This run uses the IHP SG13G2 PDK with a modified .lib file. The gates' delay, capacitance and power values were changed, so the results differ from those of the original IHP SG13G2. The other PDK files (.lef, .gds, wire RC) are unchanged.

### config.mk
export PLATFORM = ihp-sg13g2
export DESIGN_NAME = serial_cmd_engine
export DESIGN_NICKNAME = d
export VERILOG_FILES = /design/src/rtl/serial_cmd_pkg.sv /design/src/rtl/hist_snapshot_mux.sv /design/src/rtl/serial_cmd_engine.sv
export SDC_FILE = /design/constraint.sdc
export NUM_CORES = 2
export LEC_CHECK = 0
export ABC_CLOCK_PERIOD_IN_PS = 6080
export BUFFER_PORTS_ARGS = -buffer_cell sg13g2_buf_2
export CAP_MARGIN = 30
export CELL_PAD_IN_SITES_DETAIL_PLACEMENT = 0
export CELL_PAD_IN_SITES_GLOBAL_PLACEMENT = 1
export CORE_MARGIN = 25
export CORE_UTILIZATION = 35
export DETAILED_ROUTE_END_ITERATION = 6
export LIB_FILES = /design/modified/sg13g2_stdcell_typ_1p20V_25C.lib
export PLACE_DENSITY_LB_ADDON = 0.1
export SLEW_MARGIN = 20
export SYNTH_ARGS = -nofsm -noshare
export SYNTH_HDL_FRONTEND = slang
export SYNTH_SLANG_ARGS = --single-unit
### constraint.sdc
create_clock -name clk -period 6.08 [get_ports clk]
set_input_delay 0.608 -clock clk [delete_from_list [all_inputs] [get_ports clk]]
set_output_delay 0.608 -clock clk [all_outputs]
set_load 0.005 [all_outputs]
### src/rtl/serial_cmd_pkg.sv
// Shared definitions for the serial command engine: opcode and FSM state
// encodings, per-opcode argument counts and fixed reply lengths.
package serial_cmd_pkg;

  typedef enum logic [7:0] {
    OP_VERSION         = 8'd0,
    OP_SET_OUTPUTS     = 8'd1,
    OP_SET_PLL         = 8'd2,
    OP_SET_PASSTHROUGH = 8'd3,
    OP_SEND_HISTOGRAM  = 8'd4,
    OP_SET_PMT_VETO    = 8'd5,
    OP_RESET_PLL       = 8'd6,
    OP_SET_TEST_INPUTS = 8'd7,
    OP_READ_STATUS     = 8'd8
  } opcode_e;

  localparam logic [7:0] OP_MAX = 8'd8;

  typedef enum logic [2:0] {
    S_IDLE,
    S_ARGS,
    S_EXEC,
    S_TX_LOAD,
    S_TX_WAIT,
    S_PLL_UPD
  } state_e;

  // SET_PLL's table entry is unused: its count comes from the NUM_PLL parameter.
  localparam int ARG_COUNT [0:8] = '{0, 1, 0, 1, 0, 1, 0, 1, 0};
  localparam int STATUS_LEN  = 2;
  localparam int VERSION_LEN = 1;

  function automatic int argCount(input logic [7:0] op, input int numPll);
    int n;
    n = 0;
    if (op == OP_SET_PLL) n = numPll;
    else if (op <= OP_MAX) n = ARG_COUNT[op[3:0]];
    return n;
  endfunction

endpackage

### src/rtl/hist_snapshot_mux.sv
// Histogram snapshot register with a byte-select mux for the reply stream.
module hist_snapshot_mux #(
  parameter int NUM_HIST = 32,
  parameter int HIST_W   = 32,
  parameter int IDX_W    = 7
) (
  input  logic                       i_clk,
  input  logic                       i_reset_n,
  input  logic                       i_load,
  input  logic [NUM_HIST*HIST_W-1:0] i_hist,
  input  logic [IDX_W-1:0]           i_idx,
  output logic [7:0]                 o_byte
);

  logic [NUM_HIST*HIST_W-1:0] r_snap;

  always_ff @(posedge i_clk or negedge i_reset_n) begin
    if (!i_reset_n) r_snap <= '0;
    else if (i_load) r_snap <= i_hist;
  end

  // Channels are contiguous and little-endian, so reply byte b is bits [b*8 +: 8].
  assign o_byte = r_snap[{i_idx, 3'b000} +: 8];

endmodule

### src/rtl/serial_cmd_engine.sv
// Byte-oriented command decoder: collects opcode arguments, applies configuration
// actions, and streams replies (version, status, histogram snapshot) to the UART.
module serial_cmd_engine
  import serial_cmd_pkg::*;
#(
  parameter int         NUM_HIST   = 32,
  parameter int         HIST_W     = 32,
  parameter int         NUM_PLL    = 6,
  parameter int         TIMEOUT    = 1000000,
  parameter logic [7:0] FW_VERSION = 8'd24
) (
  input  logic                       clk,
  input  logic                       reset_n,
  input  logic                       rx_ready,
  input  logic [7:0]                 rx_data,
  input  logic                       tx_busy,
  output logic                       tx_start,
  output logic [7:0]                 tx_data,
  input  logic [NUM_HIST*HIST_W-1:0] hist_flat,
  output logic                       resethist,
  output logic                       disable_line_drivers,
  output logic                       enable_debug_outputs,
  output logic                       passthrough,
  output logic [2:0]                 vetopmtlast,
  output logic                       use_internal_test_pulse,
  output logic                       use_external_test_pulse,
  output logic [NUM_PLL*8-1:0]       pll_shifts,
  output logic                       updatepll,
  output logic                       busy,
  output logic [7:0]                 err_count
);

  localparam int HIST_BYTES = NUM_HIST * HIST_W / 8;
  localparam int IDX_W      = (HIST_BYTES > 2) ? $clog2(HIST_BYTES) : 1;
  localparam int ARG_W      = $clog2(NUM_PLL + 1);
  localparam int TMR_W      = $clog2(TIMEOUT + 1);

  state_e                   r_state, w_nextState;
  logic [7:0]               r_opcode;
  logic [NUM_PLL*8-1:0]     r_args;
  logic [(NUM_PLL+1)*8-1:0] w_argShift;
  logic [7:0]               w_a0;
  logic [ARG_W-1:0]         r_argIdx, w_newArgs, w_curArgs;
  logic [TMR_W-1:0]         r_timer;
  logic [IDX_W-1:0]         r_txIdx, r_lastIdx;
  logic [7:0]               w_histByte, w_replyByte, r_txData, r_errCount;
  logic                     r_txStart, r_resetHist, w_snapLoad, w_badOp, w_timeout;
  logic                     r_disable, r_debug, r_passthrough, r_intPulse, r_extPulse;
  logic [2:0]               r_veto;
  logic [NUM_PLL*8-1:0]     r_pll;

  assign w_newArgs  = ARG_W'(argCount(rx_data, NUM_PLL));
  assign w_curArgs  = ARG_W'(argCount(r_opcode, NUM_PLL));
  // Arguments shift in from the top, so a0 of a one-byte command sits in the top byte
  // and a full SET_PLL sequence ends with a[i] at byte i.
  assign w_argShift = {rx_data, r_args};
  assign w_a0       = r_args[NUM_PLL*8-1 -: 8];
  assign w_snapLoad = (r_state == S_EXEC) && (r_opcode == OP_SEND_HISTOGRAM);

  hist_snapshot_mux #(
    .NUM_HIST (NUM_HIST),
    .HIST_W   (HIST_W),
    .IDX_W    (IDX_W)
  ) u_hist (
    .i_clk     (clk),
    .i_reset_n (reset_n),
    .i_load    (w_snapLoad),
    .i_hist    (hist_flat),
    .i_idx     (r_txIdx),
    .o_byte    (w_histByte)
  );

  always_comb begin
    w_replyByte = FW_VERSION;
    if (r_opcode == OP_SEND_HISTOGRAM) w_replyByte = w_histByte;
    else if (r_opcode == OP_READ_STATUS)
      w_replyByte = (r_txIdx == '0) ? r_errCount : {7'b0, r_passthrough};
  end

  always_ff @(posedge clk or negedge reset_n) begin
    if (!reset_n) r_state <= S_IDLE;
    else r_state <= w_nextState;
  end

  always_comb begin
    w_nextState = r_state;
    w_badOp     = 1'b0;
    w_timeout   = 1'b0;
    case (r_state)
      S_IDLE:
        if (rx_ready) begin
          if (rx_data > OP_MAX) w_badOp = 1'b1;
          else if (w_newArgs != '0) w_nextState = S_ARGS;
          else w_nextState = S_EXEC;
        end
      S_ARGS:
        if (rx_ready) begin
          if (r_argIdx == w_curArgs - ARG_W'(1)) w_nextState = S_EXEC;
        end else if (r_timer == TMR_W'(TIMEOUT - 1)) begin
          w_timeout   = 1'b1;
          w_nextState = S_IDLE;
        end
      S_EXEC:
        case (r_opcode)
          OP_VERSION, OP_SEND_HISTOGRAM, OP_READ_STATUS: w_nextState = S_TX_LOAD;
          OP_SET_PLL, OP_RESET_PLL:                      w_nextState = S_PLL_UPD;
          default:                                       w_nextState = S_IDLE;
        endcase
      S_TX_LOAD:
        if (!tx_busy) w_nextState = S_TX_WAIT;
      // The first TX_WAIT cycle carries tx_start, giving the UART time to raise tx_busy.
      S_TX_WAIT:
        if (!r_txStart && !tx_busy) w_nextState = (r_txIdx == r_lastIdx) ? S_IDLE : S_TX_LOAD;
      S_PLL_UPD:
        w_nextState = S_IDLE;
      default:
        w_nextState = S_IDLE;
    endcase
  end

  always_ff @(posedge clk or negedge reset_n) begin
    if (!reset_n) begin
      r_opcode      <= '0;
      r_args        <= '0;
      r_argIdx      <= '0;
      r_timer       <= '0;
      r_txIdx       <= '0;
      r_lastIdx     <= '0;
      r_txData      <= '0;
      r_txStart     <= 1'b0;
      r_resetHist   <= 1'b0;
      r_errCount    <= '0;
      r_disable     <= 1'b1;
      r_debug       <= 1'b0;
      r_passthrough <= 1'b0;
      r_intPulse    <= 1'b0;
      r_extPulse    <= 1'b0;
      r_veto        <= 3'b001;
      r_pll         <= '0;
    end else begin
      r_txStart   <= 1'b0;
      r_resetHist <= w_snapLoad;
      if ((w_badOp || w_timeout) && r_errCount != 8'hFF) r_errCount <= r_errCount + 8'd1;
      case (r_state)
        S_IDLE:
          if (rx_ready) begin
            r_opcode <= rx_data;
            r_argIdx <= '0;
            r_timer  <= '0;
          end
        S_ARGS:
          if (rx_ready) begin
            r_args   <= w_argShift[(NUM_PLL+1)*8-1:8];
            r_argIdx <= r_argIdx + ARG_W'(1);
            r_timer  <= '0;
          end else begin
            r_timer <= r_timer + TMR_W'(1);
          end
        S_EXEC: begin
          r_txIdx <= '0;
          case (r_opcode)
            OP_SET_OUTPUTS: begin
              r_disable <= ~w_a0[0];
              r_debug   <= w_a0[1];
            end
            OP_SET_PLL:         r_pll         <= r_args;
            OP_SET_PASSTHROUGH: r_passthrough <= (w_a0 != 8'd0);
            OP_SET_PMT_VETO:    r_veto        <= w_a0[2:0];
            OP_RESET_PLL:       r_pll         <= '0;
            OP_SET_TEST_INPUTS: begin
              r_intPulse <= w_a0[0];
              r_extPulse <= w_a0[1];
            end
            OP_VERSION:        r_lastIdx <= IDX_W'(VERSION_LEN - 1);
            OP_SEND_HISTOGRAM: r_lastIdx <= IDX_W'(HIST_BYTES - 1);
            OP_READ_STATUS:    r_lastIdx <= IDX_W'(STATUS_LEN - 1);
            default: ;
          endcase
        end
        S_TX_LOAD:
          if (!tx_busy) begin
            r_txStart <= 1'b1;
            r_txData  <= w_replyByte;
          end
        S_TX_WAIT:
          if (!r_txStart && !tx_busy) r_txIdx <= r_txIdx + IDX_W'(1);
        default: ;
      endcase
    end
  end

  assign tx_start                = r_txStart;
  assign tx_data                 = r_txData;
  assign resethist               = r_resetHist;
  assign disable_line_drivers    = r_disable;
  assign enable_debug_outputs    = r_debug;
  assign passthrough             = r_passthrough;
  assign vetopmtlast             = r_veto;
  assign use_internal_test_pulse = r_intPulse;
  assign use_external_test_pulse = r_extPulse;
  assign pll_shifts              = r_pll;
  assign updatepll               = (r_state == S_PLL_UPD);
  assign busy                    = (r_state != S_IDLE);
  assign err_count               = r_errCount;

endmodule
### ihp-sg13g2_excerpts/config.mk
# Some lines of ihp-sg13g2/config.mk
# The design's config.mk overrides what is set with ?=.
export DONT_USE_CELLS += \
sg13g2_lgcp_1 \
sg13g2_sighold \
sg13g2_slgcp_1 \
sg13g2_dfrbp_2
export CORE_MARGIN ?= 17.5
export PLACE_DENSITY ?= 0.65
export MIN_ROUTING_LAYER    ?= Metal2
export MAX_ROUTING_LAYER    ?= Metal5
### ihp-sg13g2_excerpts/tech.lef
# Some lines of ihp-sg13g2/lef/sg13g2_tech.lef
LAYER Metal2
  TYPE ROUTING ;
  DIRECTION VERTICAL ;
  PITCH 0.48 ;
  WIDTH 0.20 ;
END Metal2
LAYER Metal3
  TYPE ROUTING ;
  DIRECTION HORIZONTAL ;
  PITCH 0.42 ;
  WIDTH 0.20 ;
END Metal3
LAYER Metal4
  TYPE ROUTING ;
  DIRECTION VERTICAL ;
  PITCH 0.48 ;
  WIDTH 0.20 ;
END Metal4
LAYER Metal5
  TYPE ROUTING ;
  DIRECTION HORIZONTAL ;
  PITCH 0.42 ;
  WIDTH 0.20 ;
END Metal5
# Some lines of ihp-sg13g2/lef/sg13g2_stdcell.lef
SITE CoreSite
  CLASS CORE ;
  SIZE 0.48 BY 3.78 ;
END CoreSite
### ihp-sg13g2_excerpts/setRC.tcl
# Some lines of ihp-sg13g2/setRC.tcl
# Resistance in kohm and capacitance in pF, per um of wire. Final timing uses extracted values instead.
set_layer_rc -layer Metal2 -resistance 2.53519E-03 -capacitance 1.69121E-04
set_layer_rc -layer Metal3 -resistance 1.54329E-03 -capacitance 1.82832E-04
set_layer_rc -layer Metal4 -resistance 6.31424E-04 -capacitance 1.66454E-04
set_layer_rc -layer Metal5 -resistance 6.84051E-04 -capacitance 8.57431E-05
set_wire_rc -signal -resistance 2.07259E-03 -capacitance 1.73072E-04
set_wire_rc -clock -resistance 2.48603E-03 -capacitance 1.44812E-04
### ihp-sg13g2_excerpts/modified/cells.lib
/* Modified .lib (not the original IHP SG13G2 values) */
/* Excerpt of the modified library that the flow read. Cells: for some kinds of gate, the type with
   the most instances after synthesis. Some cells of the worst setup path after layout are included.
   Some of that path's arcs have their delay table, with only the index points near the path's slews
   and loads. Of an arc's conditions, only those that set its delay on the path are kept. Further
   tables are examples, with their first few index points only. Other cells, attributes and tables
   are omitted. */
/* /design/modified/sg13g2_stdcell_typ_1p20V_25C.lib (modified) */
library (sg13g2_stdcell_typ_1p20V_25C) {
  delay_model : table_lookup;
  capacitive_load_unit (1,pf);
  leakage_power_unit : "1pW";
  time_unit : "1ns";
  voltage_unit : "1V";
  input_threshold_pct_fall : 50;
  input_threshold_pct_rise : 50;
  nom_voltage : 1.2;
  output_threshold_pct_fall : 50;
  output_threshold_pct_rise : 50;
  slew_lower_threshold_pct_fall : 20;
  slew_lower_threshold_pct_rise : 20;
  slew_upper_threshold_pct_fall : 80;
  slew_upper_threshold_pct_rise : 80;
  power_lut_template (POWER_7x7ds1) {
    variable_1 : input_transition_time;
    variable_2 : total_output_net_capacitance;
  }
  lu_table_template (TIMING_DELAY_7x7ds1) {
    variable_1 : input_net_transition;
    variable_2 : total_output_net_capacitance;
  }
  power_lut_template (passive_POWER_7x1ds1) {
    variable_1 : input_transition_time;
  }
  cell (sg13g2_a21oi_1) {
    area : 9.072;
    cell_leakage_power : 119.056;
    pin (Y) {
      direction : "output";
      function : "!((A1*A2)+B1)";
    }
    pin (A1) {
      direction : "input";
      capacitance : 0.0030742;
    }
    pin (A2) {
      direction : "input";
      capacitance : 0.00311048;
    }
    pin (B1) {
      direction : "input";
      capacitance : 0.00293586;
    }
  }
  cell (sg13g2_a221oi_1) {
    area : 14.5152;
    pin (Y) {
      direction : "output";
      function : "!((A1*A2)+(B1*B2)+C1)";
      timing () {
        related_pin : "C1";
        timing_sense : negative_unate;
        timing_type : combinational;
        when : "(!A1 * !A2 * B1 * !B2)";
        cell_rise (TIMING_DELAY_7x7ds1) {
          index_1 ("0.174, 0.3294");
          index_2 ("0.001, 0.0234, 0.039");
          values ( \
            "0.14973, 0.400378, 0.556824", \
            "0.187961, 0.484633, 0.648651" \
          );
        }
      }
    }
    pin (A1) {
      direction : "input";
      capacitance : 0.00302588;
    }
    pin (A2) {
      direction : "input";
      capacitance : 0.00306252;
    }
    pin (B1) {
      direction : "input";
      capacitance : 0.00298302;
    }
    pin (B2) {
      direction : "input";
      capacitance : 0.003081;
    }
    pin (C1) {
      direction : "input";
      capacitance : 0.00291302;
    }
  }
  cell (sg13g2_and2_1) {
    area : 9.072;
    cell_leakage_power : 72.9333;
    pin (X) {
      direction : "output";
      function : "(A*B)";
      timing () {
        related_pin : "A";
        timing_sense : positive_unate;
        timing_type : combinational;
        cell_rise (TIMING_DELAY_7x7ds1) {
          index_1 ("0.0186, 0.0966");
          index_2 ("0.001, 0.0234");
          values ( \
            "0.078894, 0.160748", \
            "0.1172, 0.200212" \
          );
        }
      }
    }
    pin (A) {
      direction : "input";
      capacitance : 0.00246628;
    }
    pin (B) {
      direction : "input";
      capacitance : 0.00246004;
    }
  }
  cell (sg13g2_buf_1) {
    area : 7.2576;
    pin (X) {
      direction : "output";
      function : "A";
      timing () {
        related_pin : "A";
        timing_sense : positive_unate;
        timing_type : combinational;
        cell_rise (TIMING_DELAY_7x7ds1) {
          index_1 ("0.0186, 0.0966, 0.174, 0.3294");
          index_2 ("0.039, 0.0648, 0.108, 0.18");
          values ( \
            "0.168424, 0.244668, 0.372027, 0.584291", \
            "0.204448, 0.280571, 0.408125, 0.620287", \
            "0.227204, 0.303456, 0.430839, 0.643321", \
            "0.260957, 0.336865, 0.464099, 0.676375" \
          );
        }
      }
    }
    pin (A) {
      direction : "input";
      capacitance : 0.00235393;
    }
  }
  cell (sg13g2_buf_2) {
    area : 9.072;
    cell_leakage_power : 181.545;
    pin (X) {
      direction : "output";
      function : "A";
      internal_power () {
        related_pin : "A";
        rise_power (POWER_7x7ds1) {
          index_1 ("0.0186, 0.0966, 0.174");
          index_2 ("0.001, 0.0468");
          values ( \
            "0.0090336, 0.00995035", \
            "0.00878739, 0.00947149", \
            "0.0088576, 0.00922958" \
          );
        }
      }
    }
    pin (A) {
      direction : "input";
      capacitance : 0.00272403;
    }
  }
  cell (sg13g2_dfrbpq_1) {
    area : 48.9888;
    cell_leakage_power : 479.885;
    pin (Q) {
      direction : "output";
      function : "IQ";
      timing () {
        related_pin : "CLK";
        timing_sense : non_unate;
        timing_type : rising_edge;
        cell_rise (TIMING_DELAY_7x7ds1) {
          index_1 ("0.0186, 0.0966");
          index_2 ("0.001, 0.0234, 0.039");
          values ( \
            "0.187574, 0.265867, 0.317846", \
            "0.23266, 0.311642, 0.363761" \
          );
        }
      }
    }
    pin (CLK) {
      direction : "input";
      capacitance : 0.0026035;
      internal_power () {
        rise_power (passive_POWER_7x1ds1) {
          index_1 ("0.0186, 0.0966, 0.174");
          values ( \
            "0.00950025, 0.00916803, 0.00919073" \
          );
        }
      }
    }
    pin (D) {
      direction : "input";
      capacitance : 0.00133444;
    }
    pin (RESET_B) {
      direction : "input";
      capacitance : 0.00478146;
    }
    ff (IQ,IQN) {
      clear : "RESET_B'";
      clocked_on : "CLK";
      next_state : "D";
    }
  }
  cell (sg13g2_inv_1) {
    area : 5.4432;
    cell_leakage_power : 34.6518;
    pin (Y) {
      direction : "output";
      function : "!(A)";
      timing () {
        related_pin : "A";
        timing_sense : negative_unate;
        timing_type : combinational;
        cell_fall (TIMING_DELAY_7x7ds1) {
          index_1 ("0.174, 0.3294");
          index_2 ("0.0648, 0.108, 0.18");
          values ( \
            "0.433963, 0.597817, 0.863417", \
            "0.563207, 0.747696, 1.02463" \
          );
        }
      }
    }
    pin (A) {
      direction : "input";
      capacitance : 0.00263805;
    }
  }
  cell (sg13g2_mux2_1) {
    area : 18.144;
    cell_leakage_power : 145.34;
    pin (X) {
      direction : "output";
      function : "(!S*A0)+(S*A1)";
      timing () {
        related_pin : "A0";
        timing_sense : positive_unate;
        timing_type : combinational;
        cell_rise (TIMING_DELAY_7x7ds1) {
          index_1 ("0.0186, 0.0966");
          index_2 ("0.001, 0.0234, 0.039");
          values ( \
            "0.118199, 0.223855, 0.290267", \
            "0.171331, 0.277485, 0.344041" \
          );
        }
      }
      internal_power () {
        related_pin : "S";
        rise_power (POWER_7x7ds1) {
          index_1 ("0.0186, 0.0966");
          index_2 ("0.001, 0.0234");
          values ( \
            "0.0108014, 0.0112543", \
            "0.0106927, 0.0111226" \
          );
        }
      }
    }
    pin (A0) {
      direction : "input";
      capacitance : 0.00244688;
    }
    pin (A1) {
      direction : "input";
      capacitance : 0.00253846;
    }
    pin (S) {
      direction : "input";
      capacitance : 0.00444427;
    }
  }
  cell (sg13g2_nand2_1) {
    area : 7.2576;
    cell_leakage_power : 66.6214;
    pin (Y) {
      direction : "output";
      function : "!(A*B)";
      timing () {
        related_pin : "A";
        timing_sense : negative_unate;
        timing_type : combinational;
        cell_rise (TIMING_DELAY_7x7ds1) {
          index_1 ("0.3294, 0.6408, 1.263");
          index_2 ("0.0234, 0.039, 0.0648");
          values ( \
            "0.370978, 0.479221, 0.628505", \
            "0.501776, 0.647821, 0.843041", \
            "0.668535, 0.879305, 1.14453" \
          );
        }
      }
    }
    pin (A) {
      direction : "input";
      capacitance : 0.00256848;
    }
    pin (B) {
      direction : "input";
      capacitance : 0.00265053;
    }
  }
  cell (sg13g2_nor2_1) {
    area : 7.2576;
    cell_leakage_power : 56.388;
    pin (Y) {
      direction : "output";
      function : "!(A+B)";
      timing () {
        related_pin : "A";
        timing_sense : negative_unate;
        timing_type : combinational;
        cell_fall (TIMING_DELAY_7x7ds1) {
          index_1 ("0.3294, 0.6408, 1.263");
          index_2 ("0.001, 0.0234, 0.039");
          values ( \
            "0.174249, 0.42622, 0.537319", \
            "0.228991, 0.584072, 0.735196", \
            "0.298738, 0.804344, 1.0195" \
          );
        }
      }
    }
    pin (A) {
      direction : "input";
      capacitance : 0.00291905;
    }
    pin (B) {
      direction : "input";
      capacitance : 0.0028023;
    }
  }
  cell (sg13g2_o21ai_1) {
    area : 9.072;
    cell_leakage_power : 69.652;
    pin (Y) {
      direction : "output";
      function : "!((A1+A2)*B1)";
      timing () {
        related_pin : "A1";
        timing_sense : negative_unate;
        timing_type : combinational;
        cell_rise (TIMING_DELAY_7x7ds1) {
          index_1 ("0.0186, 0.0966, 0.174");
          index_2 ("0.001, 0.0234, 0.039");
          values ( \
            "0.110957, 0.371221, 0.549433", \
            "0.158278, 0.425013, 0.603696", \
            "0.189047, 0.47105, 0.650386" \
          );
        }
      }
    }
    pin (A1) {
      direction : "input";
      capacitance : 0.00286582;
    }
    pin (A2) {
      direction : "input";
      capacitance : 0.00283951;
    }
    pin (B1) {
      direction : "input";
      capacitance : 0.00272819;
    }
  }
  cell (sg13g2_or2_1) {
    area : 9.072;
    cell_leakage_power : 94.2139;
    pin (X) {
      direction : "output";
      function : "(A+B)";
      timing () {
        related_pin : "A";
        timing_sense : positive_unate;
        timing_type : combinational;
        cell_rise (TIMING_DELAY_7x7ds1) {
          index_1 ("0.0186, 0.0966, 0.174");
          index_2 ("0.001, 0.0234");
          values ( \
            "0.115552, 0.250799", \
            "0.191737, 0.328057", \
            "0.240869, 0.378971" \
          );
        }
      }
    }
    pin (A) {
      direction : "input";
      capacitance : 0.00172812;
    }
    pin (B) {
      direction : "input";
      capacitance : 0.00160798;
    }
  }
  cell (sg13g2_xnor2_1) {
    area : 14.5152;
    cell_leakage_power : 185.029;
    pin (Y) {
      direction : "output";
      function : "!(A^B)";
      timing () {
        related_pin : "A";
        timing_sense : non_unate;
        timing_type : combinational;
        cell_rise (TIMING_DELAY_7x7ds1) {
          index_1 ("0.0186, 0.0966, 0.174");
          index_2 ("0.001, 0.0234");
          values ( \
            "0.108792, 0.37283", \
            "0.163876, 0.437166", \
            "0.198094, 0.492734" \
          );
        }
      }
    }
    pin (A) {
      direction : "input";
      capacitance : 0.00590288;
    }
    pin (B) {
      direction : "input";
      capacitance : 0.00534273;
    }
  }
}
The following results are with the modified .lib, not the original.
Word-level counts from Yosys, hierarchy flattened
Memory sizes are Yosys's and may differ from the RTL's.
Cells that the tools add are included.
- bits of input ports: 1036
- memory bits (read-only): 1024
- flip-flop bits (word level): 1194
- logic and storage cells: 132
- memories kept: 2
- magnitude comparators: 5
- eq/ne operators: 25
- add/subtract/negate cells: 5
- bitwise logic cells: 4
- shift operators: 1
- muxes and demuxes: 40
- reduce and logical (&&, ||, !) cells: 31
- memory list (name ; words ; bits a word ; read ports ; clocked after Yosys merged registers in ; write ports ; line ; text):
    (no name shown) ; 16 ; 32 ; 1 ; 0 ; 0 ; serial_cmd_pkg.sv:37 ; else if (op <= OP_MAX) n = ARG_COUNT[op[3:0]];
    (no name shown) ; 16 ; 32 ; 1 ; 0 ; 0 ; serial_cmd_pkg.sv:37 ;
- operator list (kind ; number):
    $shiftx 1024x11->8 ; 1
    $pmux 48 s2 ; 1
    $mux 3 ; 17
    $mux 20 ; 2
    $pmux 20 s2 ; 1
    $eq 8x3->1 const B ; 4
    $eq 8x2->1 const B ; 3
    $mux 8 ; 3
    $reduce_and 2->1 ; 11
    $pmux 7 s3 ; 1
    $add 20x1->20 const B ; 1
    $eq 20x20->1 const B ; 1
    $le 8x4->1 const B ; 2
    $pmux 3 s5 ; 1
    $pmux 7 s2 ; 1
    $pmux 3 s2 ; 2
    $ge 5x5->1 const B ; 2
    $ne 2x2->1 const B ; 5
    $not 4->5 ; 2
    $reduce_bool 3->1 ; 3
    $add 8x1->8 const B ; 1
    $eq 8x1->1 const B ; 1
    $eq 8x4->1 const B ; 1
    $gt 8x4->1 const B ; 1
    26 further kinds ; 43

Longest topological paths before layout
- word-level depth: 11
- depth in mapped cells: 12

Modules after synthesis
From an unflattened synthesis, not the netlist that was laid out.
- cells, all modules: 3704
- area total of the unflattened synthesis: 99186.4 sq um
- modules (own cells, without submodules) (module ; instances ; sequential area each (sq um) ; cells an instance ; area an instance (sq um)):
    hist_snapshot_mux ; 1 ; 50164.5 ; 3021 ; 85861.9
    serial_cmd_engine ; 1 ; 8083.2 ; 683 ; 13324.5

Least setup slack after synthesis
OpenSTA, ideal clock, no wires.
- path kind: input to register
- start point: input port rx_ready
- end point: register r_errCount[5] (netlist: err_count[5])
- arrival time: 2.219 ns
- stages: 9
- data required time: 5.877 ns
- slack: 3.658 ns
- path through: buf_4 > nor2b_2 > nand2_1 > buf_2 > nor2_1 > a21oi_1 > buf_2 > nor4_1 > xnor2_1
- cells in the longest elaborated chain, start to end: 4
- elaborated cells between the ends (all ways): 6
- ends and longest elaborated chain (what ; line ; text):
    start, declared ; serial_cmd_engine.sv:14 ; input logic rx_ready,
    $mux 1, on equally long branches ; serial_cmd_engine.sv:91, serial_cmd_engine.sv:97 ;
    $mux 1 ; serial_cmd_engine.sv:89 ; case (r_state)
    $logic_or 1x1->1 (*) ; serial_cmd_engine.sv:143 ; if ((w_badOp || w_timeout) && r_errCount != 8'hFF) r_errCount <= r_errCount + 8'd1;
    $logic_and 1x1->1 (*) ; serial_cmd_engine.sv:143 ;
    end signal, assigned ; serial_cmd_engine.sv:143 ;
    end, declared ; serial_cmd_engine.sv:46 ; logic [7:0] w_histByte, w_replyByte, r_txData, r_errCount;
Every way passes the cells marked *; elsewhere a longest branch is shown, timed or not.
A chain may end at the register's enable or synchronous reset.

Worst setup path after layout
- start point: register r_txIdx[2]
- end point: register r_txData[2] (netlist: tx_data[2])
- cells in the longest elaborated chain, start to end: 4
- elaborated cells between the ends (all ways): 5
- ends and longest elaborated chain (what ; line ; text):
    start, declared ; serial_cmd_engine.sv:45 ; logic [IDX_W-1:0] r_txIdx, r_lastIdx;
    start signal, assigned ; serial_cmd_engine.sv:186 ; if (!r_txStart && !tx_busy) r_txIdx <= r_txIdx + IDX_W'(1);
    parallel branches: the longest is 3 deep, another holds $shiftx 1024x11->8 ; - ;
    $mux 8 (*) ; serial_cmd_engine.sv:75 ; if (r_opcode == OP_SEND_HISTOGRAM) w_replyByte = w_histByte;
    end signal, assigned ; serial_cmd_engine.sv:183 ; r_txData <= w_replyByte;
    end, declared ; serial_cmd_engine.sv:46 ;
Mark *: on every way between the ends.

Use of the excerpt's cells after synthesis
- instances and area (library cell ; number ; area (sq um)):
    dfrbpq_1 ; 1189 ; 58247.7
    mux2_1 ; 1171 ; 21246.6
    buf_2 ; 170 ; 1542.2
    nand2_1 ; 158 ; 1146.7
    o21ai_1 ; 91 ; 825.6
    buf_1 ; 80 ; 580.6
    nor2_1 ; 74 ; 537.1
    a21oi_1 ; 32 ; 290.3
    inv_1 ; 27 ; 147.0
    and2_1 ; 22 ; 199.6
    a221oi_1 ; 21 ; 304.8
    xnor2_1 ; 9 ; 130.6
    or2_1 ; 6 ; 54.4
    types not in the excerpt (22) ; 503 ; 13045.1
    all cells ; 3553 ; 98298.3

Slew, load and delay along the final worst setup path
With extracted wires. A load is pins plus wire; the timer also models wire resistance, so a delay can differ from the table's value at that load.
- path kind: register to register
- launch clock arrival: 0.4699 ns
- arcs (library cell ; arc ; transitions ; input wire delay (ns) ; slew at the input (ns) ; fanout ; load (pF) ; cell delay (ns)):
    dfrbpq_1 ; CLK -> Q ; rise -> rise ; 0.0000 ; 0.0283 ; 5 ; 0.0259 ; 0.2795
    buf_1 ; A -> X ; rise -> rise ; 0.0001 ; 0.1329 ; 7 ; 0.0684 ; 0.3006
    inv_1 ; A -> Y ; rise -> fall ; 0.0017 ; 0.2990 ; 7 ; 0.1128 ; 0.7346
    nand2_1 ; A -> Y ; fall -> rise ; 0.0039 ; 0.6252 ; 5 ; 0.0610 ; 0.8023
    nor2_1 ; A -> Y ; rise -> fall ; 0.0028 ; 0.6439 ; 1 ; 0.0199 ; 0.5288
    nor4_1 ; B -> Y ; fall -> rise ; 0.0006 ; 0.4051 ; 1 ; 0.0330 ; 1.2007
    a221oi_1 ; B1 -> Y ; rise -> fall ; 0.0017 ; 1.2040 ; 1 ; 0.0039 ; 0.3355
    a221oi_1 ; C1 -> Y ; fall -> rise ; 0.0000 ; 0.3262 ; 1 ; 0.0025 ; 0.2068
- arrival time: 4.8694 ns
- data required time: 6.3399 ns
- slack: 1.4705 ns

The following results are with the modified .lib, not the original.
==> summary.md <==
The flow ran to the end, but the final reports show violations. The checks that failed: fanout limit. The switching share of power came out at 18.13%.

In this run the worst hold path is classified as register to register. For this run, the leading register cell type out of synthesis is sg13g2_dfrbpq_1. The detailed router put a total of 146800 microns of wire on Metal2. The number of buffers and inverters on the critical path is 2.

Dividing the detail-routed wire length by the instance count gives 57.77 microns. The number of max-capacitance violations reported was 0; the Metal3 wire length was 145400 microns. The worst pin sits at a relative slew slack of 43.74%. In this run the post-CTS setup repair buffer count came out at 0. Cells with a size suffix above 1 make up 26.20% of the layout.

The share of the clock period used by the worst path after layout is 75.81%. Setup violations remaining at the end of the flow were counted as 0. The wire length of the first global-routing pass is 392900 microns, and the clock insertion delay at the later pin of the skew report is 0.47 ns. The count of mapped cells out of synthesis is 3553, and the CTS buffer count is 198. For the number of DRC violations after detailed routing, the log shows 0. The path type of the worst setup path was register to register. The flow inserted 0 tap cells.

The clock network burns 37.9% of the power. The max-fanout violation count is 1. Traced cell by cell, the critical path runs through buf_1 -> inv_1 -> nand2_1 -> nor2_1 -> nor4_1 -> a221oi_1 -> a221oi_1. The delay of the slowest critical-path stage is 1.20 ns, and the maximum resistive drop on vdd is 0.005494 V. The wire length reported by the detailed router was 295500 microns; the total global-route track usage was 10.95%. The die covers 336300 sq um. Among all stages on the critical path, the largest delay is contributed by sg13g2_nor4_1.

The effective utilization at floorplan was 35.34%; the total congestion overflow after global routing was 0. TritonCTS built the clock tree. The tools report the core utilization of the finished layout as 42.78%.

In the final timing run, aggregate negative setup slack is 0 ns. Count of port buffers added during placement: 1111. The region available for standard cell placement spans 278200 sq um.

The tree built by TritonCTS fans out to 1189 sinks. In this run the power spent charging and discharging nets is 3441 uW. The run gives 4 as the maximum number of buffers from clock root to sink. The synthesized net count is 4589.

The synthesis-to-finish area growth was 21.06%; the cell-internal power was 15530 uW. STA puts the critical path data required time at 6.34 ns. In this run the worst setup path begins at r_txIdx[2]$_DFFE_PN0P_. Dividing the detail-routed via count by the number of cells gives 6.764. The total number of nets in the final design was 6140. Number of distinct standard cells referenced by the synthesized netlist: 35. The arrival time reported for the critical path endpoint is 4.87 ns.

Setup repair after global routing left no endpoint under its margin. A synthesized cell averages 27.67 sq um. The CTS clock-pin slew for the worst setup and hold paths was 0.03 ns.

CTS built an H-tree with a depth of 5. The floorplan has 139 rows. Routability-driven placement finished with a final weighted congestion of 0.6184.

The cell leakage power is 6.701 uW, and the number of antenna violations at the first check in global routing is 3. Number of top-level design ports: 1112. Most used cell along the critical path: sg13g2_a221oi_1. The worst path in the final design needs a cycle of 4.610 ns, including I/O delays and setup. The run gives 0 as the count of pins over their slew limit. The amount of wire on Metal4 after detailed routing was 3245 microns. The tools report the sequential area share after synthesis as 59.26%.

The number of global-route vias before repair is 39820, and the fraction of power consumed by combinational cells is 8.7%. Highest achievable clock rate: 216.9 MHz. Across all layers, the routed design uses 34600 vias.

Count of yosys warnings during synthesis: 1. Cell class contributing the biggest share of worst-path delay: simple AND/OR/NAND/NOR gates. Startpoint of the lowest-slack hold path: pll_shifts[1]$_DFFE_PN0P_. The post-detailed-placement half-perimeter wirelength is 246500 microns, and the post-route clock skew is 0.01402 ns. The area of the mapped netlist was 98300 sq um. Measured along the x axis, the die boundary spans 580.0 microns. In this run the worst path has a maximum fanout of 7.

For this block, the initial DRC count from the detailed router was 1813. Sequential cells burn 53.4% of the power. Reg-to-reg critical path startpoint: r_txIdx[2]$_DFFE_PN0P_.

The logs give 0 for the count of hold-fix buffers inserted at cts and 0 for the post-cts sizing count. In this run the remaining antenna-violating nets after routing total 0. The number of synthesized register bits was 1189; the final hold violation count was 0. Root buffer cell: sg13g2_buf_16. Entering global routing, the biggest net connects 17 pins. For this design the ratio of total power to cell area is 159.5 nW/um^2. At the pin with the least slew margin, the transition time is 1.411 ns.

In this run the vertical extent of the chip is 580.0 microns. The worst setup path is captured at a register. Number of iterations in the first detailed-routing pass: 4.

The worst setup path is launched from a register.
-- path summary, 6_finish.rpt --
kind                                                  endpoint  slack (ns)  cells after the start
worst max-delay path                    tx_data[2]$_DFFE_PN0P_        1.47                      7
min in group asynchronous       u_hist.r_snap[758]$_DFFE_PN0P_        0.67                      2
worst max register to register          tx_data[2]$_DFFE_PN0P_        1.47                      7
worst min-delay path                 pll_shifts[1]$_DFFE_PN0P_        0.39                      2
worst min register to register       pll_shifts[1]$_DFFE_PN0P_        0.39                      2
max in group asynchronous       u_hist.r_snap[224]$_DFFE_PN0P_        3.75                      8
-- per-stage QoR --
| stage | hold WS [ns] | instances | setup slack, ns | cell area, sq um | total power (uW) |
|---|---|---|---|---|---|
| 6_report | 0.3851 | 5115 | 1.470 | 119000 | 18980 |
| 5_1_grt | 0.2305 | 5114 | 1.088 | 119000 | 19500 |
| 4_1_cts | 0.2253 | 5114 | 1.387 | 119000 | 19050 |
| 3_5_place_dp | 0.3814 | 4904 | 1.390 | 109500 | 11890 |
| 3_3_place_gp | 0.3761 | 4904 | 1.536 | 109500 | 11900 |
| 2_1_floorplan | 0.3574 | 3553 | 3.658 | 98300 | 11090 |
-- sequential cells by signal, summed over array words and instances, names as in the netlist --
name and cells:
r_timer 20, r_argIdx 3, err_count 8, pll_shifts 48, r_lastIdx 2, r_txIdx 7, resethist 1, use_external_test_pulse 1
disable_line_drivers 1, tx_data 8, use_internal_test_pulse 1, passthrough 1, enable_debug_outputs 1, vetopmtlast 3, r_state 3, r_opcode 8
tx_start 1, u_hist.r_snap 1024, r_args 48
-- layer usage --
layer / track usage (%) / part of all wire [%]
Metal2: 24.32 / 50
Metal3: 19.69 / 49
Metal4: 0.1487 / 1.1
Metal5: 0 / 0.012
-- Yosys cell counts (8+ instances only) --
cell,number,area share (%)
sg13g2_a22oi_1,12,0.13
sg13g2_nand2b_1,19,0.18
sg13g2_mux2_1,1171,22
sg13g2_nand4_1,19,0.21
sg13g2_a21o_1,14,0.18
sg13g2_nand2_1,158,1.2
sg13g2_o21ai_1,91,0.84
sg13g2_nor2_1,74,0.55
sg13g2_and3_1,9,0.12
sg13g2_mux4_1,270,10
sg13g2_and2_1,22,0.20
sg13g2_xnor2_1,9,0.13
sg13g2_dfrbpq_1,1189,59
sg13g2_inv_1,27,0.15
sg13g2_buf_2,170,1.6
sg13g2_nand3_1,22,0.20
sg13g2_nor4_1,24,0.27
sg13g2_a221oi_1,21,0.31
sg13g2_nor3_1,22,0.20
sg13g2_buf_4,41,0.61
sg13g2_nor2b_1,12,0.11
sg13g2_buf_1,80,0.59
sg13g2_and4_1,8,0.12
sg13g2_a21oi_1,32,0.30
sg13g2_xor2_1,8,0.12
-- cell families after synthesis --
family | after synthesis | synth area share, %
flip-flops | 1189 | 59.26
AO/OA/AOI/OAI | 170 | 1.759
buffers and inverters | 320 | 2.985
XOR/XNOR | 17 | 0.2510
multiplexers | 1441 | 32.08
AND/OR/NAND/NOR | 416 | 3.669
-- worst register-to-register path: cells and delay by family (launching register included) --
kind | cells | stage delay [ns]
AOI/OAI and AO/OA | 2 | 0.55
and+or+nand+nor | 3 | 2.54
DFF | 1 | 0.28
buffers and inverters | 2 | 1.04
-- layout make-up --
type / instances / area [sq um]
Antenna cell: 1 / 5.443
Clock buffer: 210 / 9504
Timing Repair Buffer: 1644 / 13980
Sequential cell: 1189 / 58250
Inverter: 27 / 147.0
Multi-Input combinational cell: 2044 / 37120
Fill cell: 15860 / 159200
-- cell usage in the layout (no fill, tap or decap), types with 4 or more instances in the layout --
cell type	synthesis	routed
sg13g2_nor4_1	24	24
sg13g2_buf_16	1	209
sg13g2_mux4_1	270	270
sg13g2_a21o_1	14	14
sg13g2_nor3_1	22	22
sg13g2_a21oi_1	32	32
sg13g2_nand2b_1	19	19
sg13g2_buf_2	170	1118
sg13g2_xnor2_1	9	9
sg13g2_nand3_1	22	22
sg13g2_o21ai_1	91	91
sg13g2_inv_1	27	27
sg13g2_nand2_1	158	158
sg13g2_nor2_1	74	74
sg13g2_or2_1	6	6
sg13g2_and4_1	8	8
sg13g2_xor2_1	8	8
sg13g2_a22oi_1	12	12
sg13g2_mux2_1	1171	1171
sg13g2_buf_1	80	524
sg13g2_a221oi_1	21	21
sg13g2_dfrbpq_1	1189	1189
sg13g2_nor2_2	4	4
sg13g2_nand3b_1	6	6
sg13g2_and2_1	22	22
sg13g2_and3_1	9	9
sg13g2_nor2b_1	12	12
sg13g2_nand4_1	19	19
-- power by group through the flow --
stage	clock, uW	combinational, uW	sequential (uW)
after floorplan	0	1000	10100
final	7190	1650	10100
after CTS	7220	1680	10100
after global routing	7520	1780	10200
after detailed placement	0	1670	10200
after global placement	0	1670	10200
Power figures use the tool's default switching activity.
